File: config.mk
export PLATFORM = asap7
export DESIGN_NAME = nn_sample_framer
export DESIGN_NICKNAME = d
export VERILOG_FILES = /design/src/rtl/nn_sample_framer.sv
export SDC_FILE = /design/constraint.sdc
export NUM_CORES = 1
export LEC_CHECK = 0
export ABC_AREA = 1
export BUFFER_PORTS_ARGS = -buffer_cell BUFx4_ASAP7_75t_R
export CAP_MARGIN = 5
export CELL_PAD_IN_SITES_DETAIL_PLACEMENT = 1
export CELL_PAD_IN_SITES_GLOBAL_PLACEMENT = 1
export CORE_MARGIN = 1
export CORE_UTILIZATION = 36
export CORNER = BC
export DETAILED_ROUTE_END_ITERATION = 10
export PLACE_DENSITY_LB_ADDON = 0.1
export SLEW_MARGIN = 25
export SYNTH_ARGS = -nofsm -noshare
export SYNTH_HDL_FRONTEND = slang
export SYNTH_SLANG_ARGS = --single-unit
export TNS_END_PERCENT = 50
File: constraint.sdc
# times in ps, capacitances in fF
create_clock -name ce_clk -period 384 [get_ports ce_clk]
set_input_delay 38.4 -clock ce_clk [delete_from_list [all_inputs] [get_ports ce_clk]]
set_output_delay 38.4 -clock ce_clk [all_outputs]
set_load 0.5 [all_outputs]
File: src/rtl/nn_sample_framer.sv
`timescale 1ns/1ps
`default_nettype none
// +--------------------------------------------------------------------------+
// | Module   : nn_sample_framer                                              |
// | Purpose  : Splits 32-bit {I,Q} words into two signed 16-bit samples      |
// |            (I first, then Q) and frames the sample stream into vectors   |
// |            of programmable length, with tlast on each vector's last      |
// |            sample.                                                       |
// | Ports    : ce_clk/ce_rst    clock, synchronous active-high reset         |
// |            set_stb/addr/data settings bus (vector length register)       |
// |            s_axis_*         32-bit word input stream                     |
// |            m_axis_*         16-bit sample output stream                  |
// |            frame_count      completed vectors (wraps)                    |
// |            mismatch_count   upstream packets ending mid-vector (sat.)    |
// | Options  : NN_FRAMER_PAD_EN - zero-pad a vector when the upstream packet |
// |            ends early, so each vector starts on an upstream packet start.|
// | Revision : 1.0 - initial release                                         |
// +--------------------------------------------------------------------------+
module nn_sample_framer #(
  parameter int FRAME_LEN_MAX = 64,
  parameter int SR_FRAME_LEN  = 130,
  parameter int SAMP_W        = 16
) (
  input  logic              ce_clk,
  input  logic              ce_rst,
  input  logic              set_stb,
  input  logic [7:0]        set_addr,
  input  logic [31:0]       set_data,
  input  logic [31:0]       s_axis_tdata,
  input  logic              s_axis_tlast,
  input  logic              s_axis_tvalid,
  output logic              s_axis_tready,
  output logic [SAMP_W-1:0] m_axis_tdata,
  output logic              m_axis_tlast,
  output logic              m_axis_tvalid,
  input  logic              m_axis_tready,
  output logic [31:0]       frame_count,
  output logic [15:0]       mismatch_count
);

  localparam int               LEN_W       = $clog2(FRAME_LEN_MAX + 1);
  localparam logic [LEN_W-1:0] C_LEN_MAX   = LEN_W'(FRAME_LEN_MAX);
  localparam logic [15:0]      C_LEN_MAX16 = 16'(FRAME_LEN_MAX);
  localparam logic [7:0]       C_SR_ADDR   = 8'(SR_FRAME_LEN);
  localparam logic [LEN_W-1:0] C_ONE       = LEN_W'(1);

  typedef enum logic [1:0] {
    ST_IDLE = 2'd0,
    ST_HI   = 2'd1,
    ST_LO   = 2'd2,
    ST_PAD  = 2'd3
  } state_t;

  state_t            state_q, state_d;
  logic [SAMP_W-1:0] tdata_q, tdata_d;
  logic [SAMP_W-1:0] qhold_q, qhold_d;
  logic              tlast_q, tlast_d;
  logic              tvalid_q, tvalid_d;
  logic [LEN_W-1:0]  cnt_q, cnt_d;
  logic [LEN_W-1:0]  act_len_q, act_len_d;
  logic [LEN_W-1:0]  pend_len_q, pend_len_d;
  logic [31:0]       frame_q, frame_d;
  logic [15:0]       mism_q, mism_d;
`ifdef NN_FRAMER_PAD_EN
  logic              pad_q, pad_d;
`endif

  logic              w_hs;
  logic              w_acc;
  logic              w_s_rdy;
  logic              w_last_next;
  logic              w_q_is_last;
  logic              w_mismatch;
  logic [15:0]       w_wr_val;
  logic              unused_set_bits;

  // Length must be even: bit 0 is dropped on write.
  assign w_wr_val        = {set_data[15:1], 1'b0};
  assign unused_set_bits = ^{set_data[31:16], set_data[0]};

  always_comb begin
    w_s_rdy = 1'b0;
    unique case (state_q)
      ST_IDLE: w_s_rdy = 1'b1;
`ifdef NN_FRAMER_PAD_EN
      ST_LO:   w_s_rdy = m_axis_tready & ~pad_q;
`else
      ST_LO:   w_s_rdy = m_axis_tready;
`endif
      default: w_s_rdy = 1'b0;
    endcase
  end

  assign w_hs  = tvalid_q & m_axis_tready;
  assign w_acc = s_axis_tvalid & w_s_rdy;

  always_comb begin
    // Pending length register (settings bus)
    pend_len_d = pend_len_q;
    if (set_stb && (set_addr == C_SR_ADDR) && (w_wr_val != 16'd0)) begin
      if (w_wr_val > C_LEN_MAX16) begin
        pend_len_d = C_LEN_MAX;
      end else begin
        pend_len_d = w_wr_val[LEN_W-1:0];
      end
    end

    // Length is latched only at a vector boundary: either the cycle the
    // previous vector's last sample leaves, or while idle at counter 0.
    // A vector's length is therefore fixed from its first sample onward.
    act_len_d = act_len_q;
    if ((w_hs && tlast_q) || ((state_q == ST_IDLE) && (cnt_q == '0))) begin
      act_len_d = pend_len_q;
    end

    // Sample counter / frame counter
    cnt_d   = cnt_q;
    frame_d = frame_q;
    if (w_hs) begin
      if (tlast_q) begin
        cnt_d   = '0;
        frame_d = frame_q + 32'd1;
      end else begin
        cnt_d = cnt_q + C_ONE;
      end
    end

    // cnt_d is the index of whatever sample is loaded next; an accepted
    // word's I lands on cnt_d and its Q on cnt_d+1.
    w_last_next = (cnt_d == (act_len_d - C_ONE));
    w_q_is_last = ((cnt_d + C_ONE) == (act_len_d - C_ONE));
    w_mismatch  = w_acc & s_axis_tlast & ~w_q_is_last;

    mism_d = mism_q;
    if (w_mismatch && (mism_q != 16'hFFFF)) begin
      mism_d = mism_q + 16'd1;
    end

`ifdef NN_FRAMER_PAD_EN
    pad_d = pad_q;
    if (w_mismatch) begin
      pad_d = 1'b1;
    end
`endif

    state_d  = state_q;
    tvalid_d = tvalid_q;
    tdata_d  = tdata_q;
    tlast_d  = tlast_q;
    qhold_d  = qhold_q;

    unique case (state_q)
      ST_IDLE: begin
        if (w_acc) begin
          state_d  = ST_HI;
          tvalid_d = 1'b1;
          tdata_d  = s_axis_tdata[SAMP_W +: SAMP_W];
          qhold_d  = s_axis_tdata[0 +: SAMP_W];
          tlast_d  = w_last_next;
        end
      end
      ST_HI: begin
        if (w_hs) begin
          state_d = ST_LO;
          tdata_d = qhold_q;
          tlast_d = w_last_next;
        end
      end
      ST_LO: begin
        if (w_hs) begin
`ifdef NN_FRAMER_PAD_EN
          if (pad_q) begin
            state_d = ST_PAD;
            tdata_d = '0;
            tlast_d = w_last_next;
            pad_d   = 1'b0;
          end else
`endif
          if (w_acc) begin
            state_d = ST_HI;
            tdata_d = s_axis_tdata[SAMP_W +: SAMP_W];
            qhold_d = s_axis_tdata[0 +: SAMP_W];
            tlast_d = w_last_next;
          end else begin
            state_d  = ST_IDLE;
            tvalid_d = 1'b0;
            tdata_d  = '0;
            tlast_d  = 1'b0;
          end
        end
      end
      ST_PAD: begin
`ifdef NN_FRAMER_PAD_EN
        if (w_hs) begin
          if (tlast_q) begin
            state_d  = ST_IDLE;
            tvalid_d = 1'b0;
            tlast_d  = 1'b0;
          end else begin
            tlast_d = w_last_next;
          end
        end
`else
        state_d  = ST_IDLE;
        tvalid_d = 1'b0;
        tlast_d  = 1'b0;
`endif
      end
      default: begin
        state_d  = ST_IDLE;
        tvalid_d = 1'b0;
      end
    endcase
  end

  always_ff @(posedge ce_clk) begin
    if (ce_rst) begin
      state_q    <= ST_IDLE;
      tdata_q    <= '0;
      qhold_q    <= '0;
      tlast_q    <= 1'b0;
      tvalid_q   <= 1'b0;
      cnt_q      <= '0;
      act_len_q  <= C_LEN_MAX;
      pend_len_q <= C_LEN_MAX;
      frame_q    <= '0;
      mism_q     <= '0;
`ifdef NN_FRAMER_PAD_EN
      pad_q      <= 1'b0;
`endif
    end else begin
      state_q    <= state_d;
      tdata_q    <= tdata_d;
      qhold_q    <= qhold_d;
      tlast_q    <= tlast_d;
      tvalid_q   <= tvalid_d;
      cnt_q      <= cnt_d;
      act_len_q  <= act_len_d;
      pend_len_q <= pend_len_d;
      frame_q    <= frame_d;
      mism_q     <= mism_d;
`ifdef NN_FRAMER_PAD_EN
      pad_q      <= pad_d;
`endif
    end
  end

  assign s_axis_tready  = w_s_rdy;
  assign m_axis_tdata   = tdata_q;
  assign m_axis_tlast   = tlast_q;
  assign m_axis_tvalid  = tvalid_q;
  assign frame_count    = frame_q;
  assign mismatch_count = mism_q;

endmodule
`default_nettype wire

==> Word level (Yosys, flattened, before mapping) <==
Index checks and enable logic that the tools add are counted.
{ "word_totals": {"regBits": 105, "in_bits": 78, "out_inout_bits": 67, "elab_cells": 76} }
{ "classes": {"addsub": 5, "order_cmp": 1, "eq_ne": 11, "muxes": 27, "bitwise": 5, "n_reduce_logical": 17} }
{ "ops": {"columns": ["operator", "count"], "rows": [
  ["$mux 16", 6],
  ["$pmux 16 s3", 1],
  ["$add 32x1->32 const B", 1],
  ["$pmux 16 s2", 1],
  ["$mux 7", 4],
  ["$add 16x1->16 const B", 1],
  ["$gt 16x7->1 const B", 1],
  ["$ne 16x16->1 const B", 1],
  ["$reduce_bool 16->1", 1],
  ["$add 7x1->7 const B", 2],
  ["$eq 7x7->1", 2],
  ["$eq 8x8->1 const B", 1],
  ["$mux 1", 8],
  ["$ne 2x2->1 const B", 4],
  ["$pmux 2 s4", 1],
  ["$reduce_and 4->1", 2],
  ["$logic_not 7->1", 1],
  ["$sub 7x1->7 const B", 1],
  ["$mux 2", 3],
  ["$reduce_bool 3->1", 2],
  ["$logic_and 1x1->1", 5],
  ["$and 1x1->1", 4],
  ["$eq 2x2->1 const B", 2],
  ["$pmux 1 s4", 1],
  ["other kinds (9)", 10]
]} }

==> Longest topological paths before layout <==
Gate-level depths: netlist (run 1).
{ "logic_depth": {"depth_word": 9, "mapped_depth": 18, "ltp_nobuf": 16} }

==> Worst setup path after synthesis (run 1) <==
OpenSTA, ideal clock, no wires.
{ "synth_timing": {"path_kind": "reg-to-reg", "startpoint": "reg tlast_q, in the netlist m_axis_tlast", "endpoint": "reg mism_q[15], in the netlist mismatch_count[15]", "setup_time_ps": 13.9, "arrival_ps": 323.3, "required_time_ps": 370.1, "setup_slack_ps": 46.8, "stages_incl_launch_ff": 16, "path_buffers": 2, "period_less_slack_ps": 337.2, "cell_sequence": "DFFHQNx1 -> INVx4 -> AND3x1 -> BUFx6f -> INVx8 -> OAI21x1 -> NOR2x2 -> OAI21x1 -> XOR2x2 -> XOR2x1 -> NAND3x1 -> NOR2x1 -> AOI21x1 -> BUFx6f -> NAND2x1 -> AOI21x1"} }
{ "synth_via": {"elab_chain_len": 8, "elab_cells_between_ends": 11, "cone_classes": "2 x add/sub; 1 x eq/ne; 3 x mux; 2 x bitwise; 3 x reduce/logical"} }
{ "synth_lines": {"columns": ["item", "line", "rtl"], "rows": [
  ["start, declared", "57", "logic tlast_q, tlast_d;"],
  ["start signal, assigned", "235", "tlast_q <= tlast_d;"],
  ["$logic_and 1x1->1", "112", "if ((w_hs && tlast_q) || ((state_q == ST_IDLE) && (cnt_q == '0))) begin"],
  ["$logic_or 1x1->1", "112", null],
  ["$mux 7", "112", null],
  ["$sub 7x1->7", "131", "w_q_is_last = ((cnt_d + C_ONE) == (act_len_d - C_ONE));"],
  ["$eq 7x7->1 (*)", "131", null],
  ["$not 1->1 (*)", "132", "w_mismatch = w_acc & s_axis_tlast & ~w_q_is_last;"],
  ["$and 1x1->1 (*)", "132", null],
  ["$logic_and 1x1->1 (*)", "135", "if (w_mismatch && (mism_q != 16'hFFFF)) begin"],
  ["end signal, assigned", "241", "mism_q <= mism_d;"],
  ["end, declared", "63", "logic [15:0] mism_q, mism_d;"]
]} }
Every way passes the cells marked *; elsewhere a longest branch is shown, timed or not.
A chain may end at the register's enable or synchronous reset.

==> Final worst setup path (run 1) <==
{ "layout_timing": {"startpoint": "reg tlast_q, in the netlist m_axis_tlast", "endpoint": "reg mism_q[2], in the netlist mismatch_count[2]"} }
Same word-level chain as after synthesis.

==> results of run 1 <==
## layout by cell type, fill, tap and decap left out, types with 3 or more instances in the layout
cell type    n
BUFx4      136
INVx1      131
NAND2x1    126
DFFHQNx1   104
NOR2x1      74
OA21x2      47
AOI21x1     39
OAI21x1     34
AND3x1      33
AND2x2      28
OA211x2     26
AO21x1      20
XOR2x2      20
AO22x1      18
INVx2        8
BUFx3        8
NAND3x1      7
NOR3x1       6
OR4x1        5
AND4x1       4
OR3x1        4
AND5x1       3
XNOR2x2      3
## sequential cells by signal, indices dropped and copies added, names as in the netlist, 2 cells and up
| signal | count |
|---|---|
| cnt_q | 7 |
| mismatch_count | 16 |
| act_len_q | 7 |
| state_q | 2 |
| pend_len_q | 6 |
| frame_count | 32 |
| qhold_q | 16 |
| m_axis_tdata | 16 |
## power breakdown
group / leakage [nW] / switching, mW / total, mW / internal, mW
Sequential: 16.9 / 0.0126 / 0.447 / 0.435
Combinational: 50.8 / 0.154 / 0.288 / 0.134
Clock: 2.11 / 0.165 / 0.304 / 0.140
Total: 69.8 / 0.332 / 1.04 / 0.708
## metal layers
metal	vias up	track usage, %	wire (um)
M1	2726	-	-
M3	222	15.7	975
M6	0	0	0
M2	3528	15.7	776
M5	0	2.89	103
M7	-	0	0
M4	111	1.41	74
## how the worst max path moves through the flow
stage	endpoint	from	cells after the start	slack [ps]
after CTS	mismatch_count[15]	m_axis_tlast	14	4
after global routing	mismatch_count[5]	state_q[0]	15	0.9
after global placement	mismatch_count[1]	m_axis_tready	13	-6
final	mismatch_count[2]	m_axis_tlast	14	17
after detailed placement	mismatch_count[1]	m_axis_tready	13	-10
after floorplan	mismatch_count[15]	m_axis_tlast	15	47
## cell usage after synthesis (all sizes together)
cell	instances
XNOR2	3
AND3	34
INV	141
AOI21	39
AOI221	1
DFFHQN	104
NOR2	76
AND5	3
AO22	18
NAND3	8
NOR3	6
OR5	1
BUF	26
OR3	4
AOI211	1
OR4	5
OAI21	34
XOR2	22
OA21	47
AND4	4
NAND2	127
AO21	20
AND2	28
OA211	26
## final cells by class
cell class	instances	area [um2]	area share [%]
Multi-Input combinational cell	507	52.4	48.0
Sequential cell	104	30.3	27.8
Timing Repair Buffer	137	14.0	12.8
Inverter	141	6.43	5.90
Tap cell	116	3.38	3.10
Clock buffer	11	1.79	1.64
Clock inverter	5	0.816	0.749
## through the flow
step                cell area [um2]  setup WS [ps]
floorplan                      91.3           46.8
global route                    109          0.940
finish                          109           17.1
global placement                106          -5.81
detailed placement              106          -9.81
CTS                             109           3.90
## cell families (layout without fill, tap and decap cells)
logic type / Yosys count / in the layout / share of synthesized area, %
AO/OA/AOI/OAI: 186 / 186 / 22.8
XOR/XNOR: 25 / 25 / 4.42
buffers and inverters: 167 / 294 / 9.44
flip-flops: 104 / 104 / 33.2
AND/OR/NAND/NOR: 296 / 296 / 30.1
## what timing repair did
action                                 4_1_cts  5_1_grt
setup buffers                                2        0
gates resized for setup                      0        1
endpoints found under the hold margin        0        0
hold buffers                                 0        0
setup endpoints to repair                   14       14
==> impl_metrics.toml, run 1 <==
[outcome]
status = "complete, no violations"

[worst_setup_path]
rrSetupSlack_ps = 17
cp-end-kind = "flop"
slowest_delay_ps = 49
worstReg2RegEnd = "mismatch_count[2]"
worst_path_max_delay_cell = "DFFHQNx1"
crit_path_max_fanout = 14
crit_buf_inv = 3
crit_family = "simple AND/OR/NAND/NOR gates"
r2r_start = "m_axis_tlast"
start_kind = "flop"
path_cells = "INVx4 > AND3x2 > INVx8 > OAI21x1 > NOR2x2 > OAI21x1 > XOR2x2 > XOR2x1 > NAND3x1 > NOR2x1 > AOI21x1 > BUFx3 > NAND2x1 > AOI21x1"
crit_type = "flop to flop"
arrival_ps = 407
worstPathRequired_ps = 424
reg2reg_depth = 14

[route]
wl_per_cell_um = 1.89
drt_iter0_drc = 105
num_vias = 6587
ant_nets = 0
wirelength_mm = 1.93
route.detailed.drc = 0
vias_per_cell = 6.45
drtPass1Iterations = 4

[worst_hold_path]
holdPathStages = 2
hold_end = "qhold_q[1]"
hp-class = "input pin to flop"
hold_start = "s_axis_tdata[1]"

[clock_tree]
clkSlewWorstSetupHoldPaths_ps = 27
cts_root_buffer = "BUFx4"
clock_latency_ps = 52
cts_buffers = 9
cts_tree = "built"
h-tree-depth = 3
cts_max_path_buffers = 2
clock-sinks = 104

[floorplan]
die-area_um2 = 321
initial_core_util_pct = 36.7
pin_count = 145
rows = 58
core_area_um2 = 249
die_h_um = 17.9
die_x_um = 17.9

[timing]
tns_ps = 0
finalSetupViolCount = 0
post-route-period-util_pct = 95.5
rsz0062_at_grt = "no"
timing.slew.headroom_pct = 65.5
fin_crit_ps = 367
hold_ws_ps = 8.90
hold_violations = 0
finalClockSkew_ps = 4.62
drv_slew = 0
tightestPinTransition_ps = 111
max_freq_mhz = 2730

[synthesis]
synth_seq_cells = 104
ys_types = 32
syn-num-nets = 856
avgSynthCellArea_um2 = 0.117
ys_seq_area_share_pct = 33.2
yosysTopAreaCell = "DFFHQNx1"
netlist_instances = 778
ys_warn_count = 1
synth_top_area_share_pct = 33.2
synth_area_um2 = 91.3
ys_top_cells_by_area = "DFFHQNx1 (33%), NAND2x1 (12%), NOR2x1 (7.1%)"

[finish]
finalNetCount = 978
synthToLayoutAreaGrowth_pct = 19.5
num_antenna_cells = 0
fillers = 1648
layout-drive-gt1-share_pct = 32.3
final_cells = 1021
final_util_pct = 43.9

[grt]
grt_pass1_vias = 6741
grt_overflow = 0
grt_pass1_wl_mm = 3.12
grtUsageTotal_pct = 7.37
grt_max_degree = 41

[placed_design]
place_hpwl_mm = 1.52
portBuffers = 127
gp_congestion = 0.530
dpl.cell_count = 1003

[power_and_ir_drop]
ir_drop_mv = 2.70
power_density_nw_per_um2 = 9540
fin_total_pwr_mw = 1.04
power_leakage_nw = 69.8

[job]
cap_viol_max_count = 0
Power figures use the tool's default switching activity.
==> run 2, diff against run 1 <==
--- a/config.mk
+++ b/config.mk
@@ -15,6 +15,7 @@
 export CORNER = BC
 export DETAILED_ROUTE_END_ITERATION = 10
 export PLACE_DENSITY_LB_ADDON = 0.1
+export REMOVE_ABC_BUFFERS = 1
 export SLEW_MARGIN = 25
 export SYNTH_ARGS = -nofsm -noshare
 export SYNTH_HDL_FRONTEND = slang
==> run 2 against run 1 <==
Global-route usage increased by 0.25 points. Core utilization grew 0.50 points. Clock power decreased by 7.2%. Sequential share of layout area fell by 0.31 points. Final area is 1.1% higher. Worst hold slack got worse by 1.9 ps. Fmax up 0.11%. Non-clock buffer count is 9 higher. Critical path depth is 3 higher. Highest routed layer unchanged. Routed wire length grew 0.67%.
==> impl_metrics.toml, run 2 (synthesized netlist as in run 1, its figures left out) <==
[timing]
finalClockSkew_ps = 4.93
hold_violations = 0
post-route-period-util_pct = 95.4
rsz0062_at_grt = "no"
max_freq_mhz = 2730
fin_crit_ps = 367
timing.slew.headroom_pct = 61.7
tightestPinTransition_ps = 123
tns_ps = 0
drv_slew = 0
finalSetupViolCount = 0

[finish]
synthToLayoutAreaGrowth_pct = 20.8
fillers = 1660
finalNetCount = 987
final_util_pct = 44.4
layout-drive-gt1-share_pct = 32.8
multi_input_area_um2 = 52.3
final_common_cell = "BUFx4"
largest_reg_flops = 32
num_antenna_cells = 0
seqCellArea_um2 = 30.3
layout_common_cells = "BUFx4 (136), INVx1 (131), NAND2x1 (126)"

[route]
wl_m4_um = 99
drt_iter0_drc = 74
wirelength_mm = 1.94
route.detailed.drc = 0
drtPass1Iterations = 3
ant_nets = 0
dr_wl_m3_mm = 1.00
wl_per_cell_um = 1.88
vias_per_cell = 6.36
drt-m2-wl_um = 775
top_layer_used = "M5"
num_vias = 6546

[outcome]
status = "complete, no violations"

[floorplan]
die_h_um = 17.9
rows = 58
core_area_um2 = 249
die-area_um2 = 321
pin_count = 145
die_x_um = 17.9
initial_core_util_pct = 36.7

[worst_setup_path]
crit_path_max_fanout = 14
worst_path_max_delay_cell = "DFFHQNx1"
path_cells = "INVx4 > AND3x1 > BUFx6f > INVx8 > OAI21x1 > BUFx3 > NAND2x1 > NAND2x1 > NOR2x2 > NAND3x1 > XOR2x1 > XNOR2x2 > NOR2x1 > AOI21x1 > BUFx3 > NAND2x1 > AOI21x1"
cp-end-kind = "flop"
crit_top_cell = "NAND2x1"
worstPathRequired_ps = 425
reg2reg_depth = 17
slowest_delay_ps = 50
crit_type = "flop to flop"
start_kind = "flop"
arrival_ps = 408

[clock_tree]
cts_max_path_buffers = 2
cts_root_buffer = "BUFx4"
h-tree-depth = 3
clock_latency_ps = 54
cts_buffers = 9
clock-sinks = 104
cts_tree = "built"
cts.hold.buffers_added = 0
clkSlewWorstSetupHoldPaths_ps = 30

[power_and_ir_drop]
power_density_nw_per_um2 = 9320
ir_drop_mv = 2.41
power_leakage_nw = 70.6

[worst_hold_path]
hp-class = "input pin to flop"
holdPathStages = 2

[grt]
grt_overflow = 0
grt_pass1_vias = 6953
grtUsageTotal_pct = 7.62
grt_pass1_wl_mm = 3.22
grt_max_degree = 58

[placed_design]
place_hpwl_mm = 1.52
portBuffers = 127
gp_congestion = 0.531

[job]
cap_viol_max_count = 0
[run 2: layout make-up]
class | instances | area share, %
Clock inverter | 6 | 1.19
Tap cell | 116 | 3.07
Clock buffer | 10 | 1.23
Sequential cell | 104 | 27.5
Timing Repair Buffer | 146 | 13.7
Multi-Input combinational cell | 507 | 47.5
Inverter | 141 | 5.83
[run 2: worst max-delay path: cells and delay by family, from the launching register on]
family,cells,cell delay (ps)
buf+inv,5,91
simple gates,7,111
flops,1,50
compound gates,3,36
xor+xnor,2,52
[run 2: path summary, 6_finish.rpt]
| kind | start | end | slack [ps] |
|---|---|---|---|
| worst max-delay path | m_axis_tlast | mismatch_count[4] | 17 |
| worst min-delay path | s_axis_tdata[15] | qhold_q[15] | 7 |
| worst max register to register | m_axis_tlast | mismatch_count[4] | 17 |
| worst min register to register | mismatch_count[15] | mismatch_count[15] | 38 |
[run 2: repair_timing]
item | CTS | global route
cloned | 0 | 0
setup buffers | 3 | 7
endpoints found under the setup margin | 11 | 10
pin swaps | 1 | 1
gates resized for setup | 0 | 0
[run 2: per-layer routing]
layer	vias up	GRT usage (%)
M1	2743	-
M2	3533	15.8
M3	198	16.4
M4	72	2.26
M5	0	2.32
M6	0	0
M7	-	0
[run 2: report_power, final]
part / leakage, nW / total (mW) / switching, mW / internal [mW]
Clock: 1.80 / 0.282 / 0.172 / 0.109
Combinational: 51.9 / 0.300 / 0.157 / 0.143
Sequential: 16.9 / 0.447 / 0.0121 / 0.435
Total: 70.6 / 1.03 / 0.341 / 0.687
[run 2: metrics by stage]
step                      hold WS [ps]  cell area, um2  total power [mW]  cells  setup WS [ps]
final                             6.99             110              1.03   1030           17.5
after global routing              3.62             110              1.06   1030           4.94
after CTS                         5.75             110              1.03   1023           11.2
after detailed placement          36.8             107             0.755   1004         -0.102
after global placement            36.2             107             0.750   1004           4.48
after floorplan                   33.1            89.1             0.683    752          -26.5
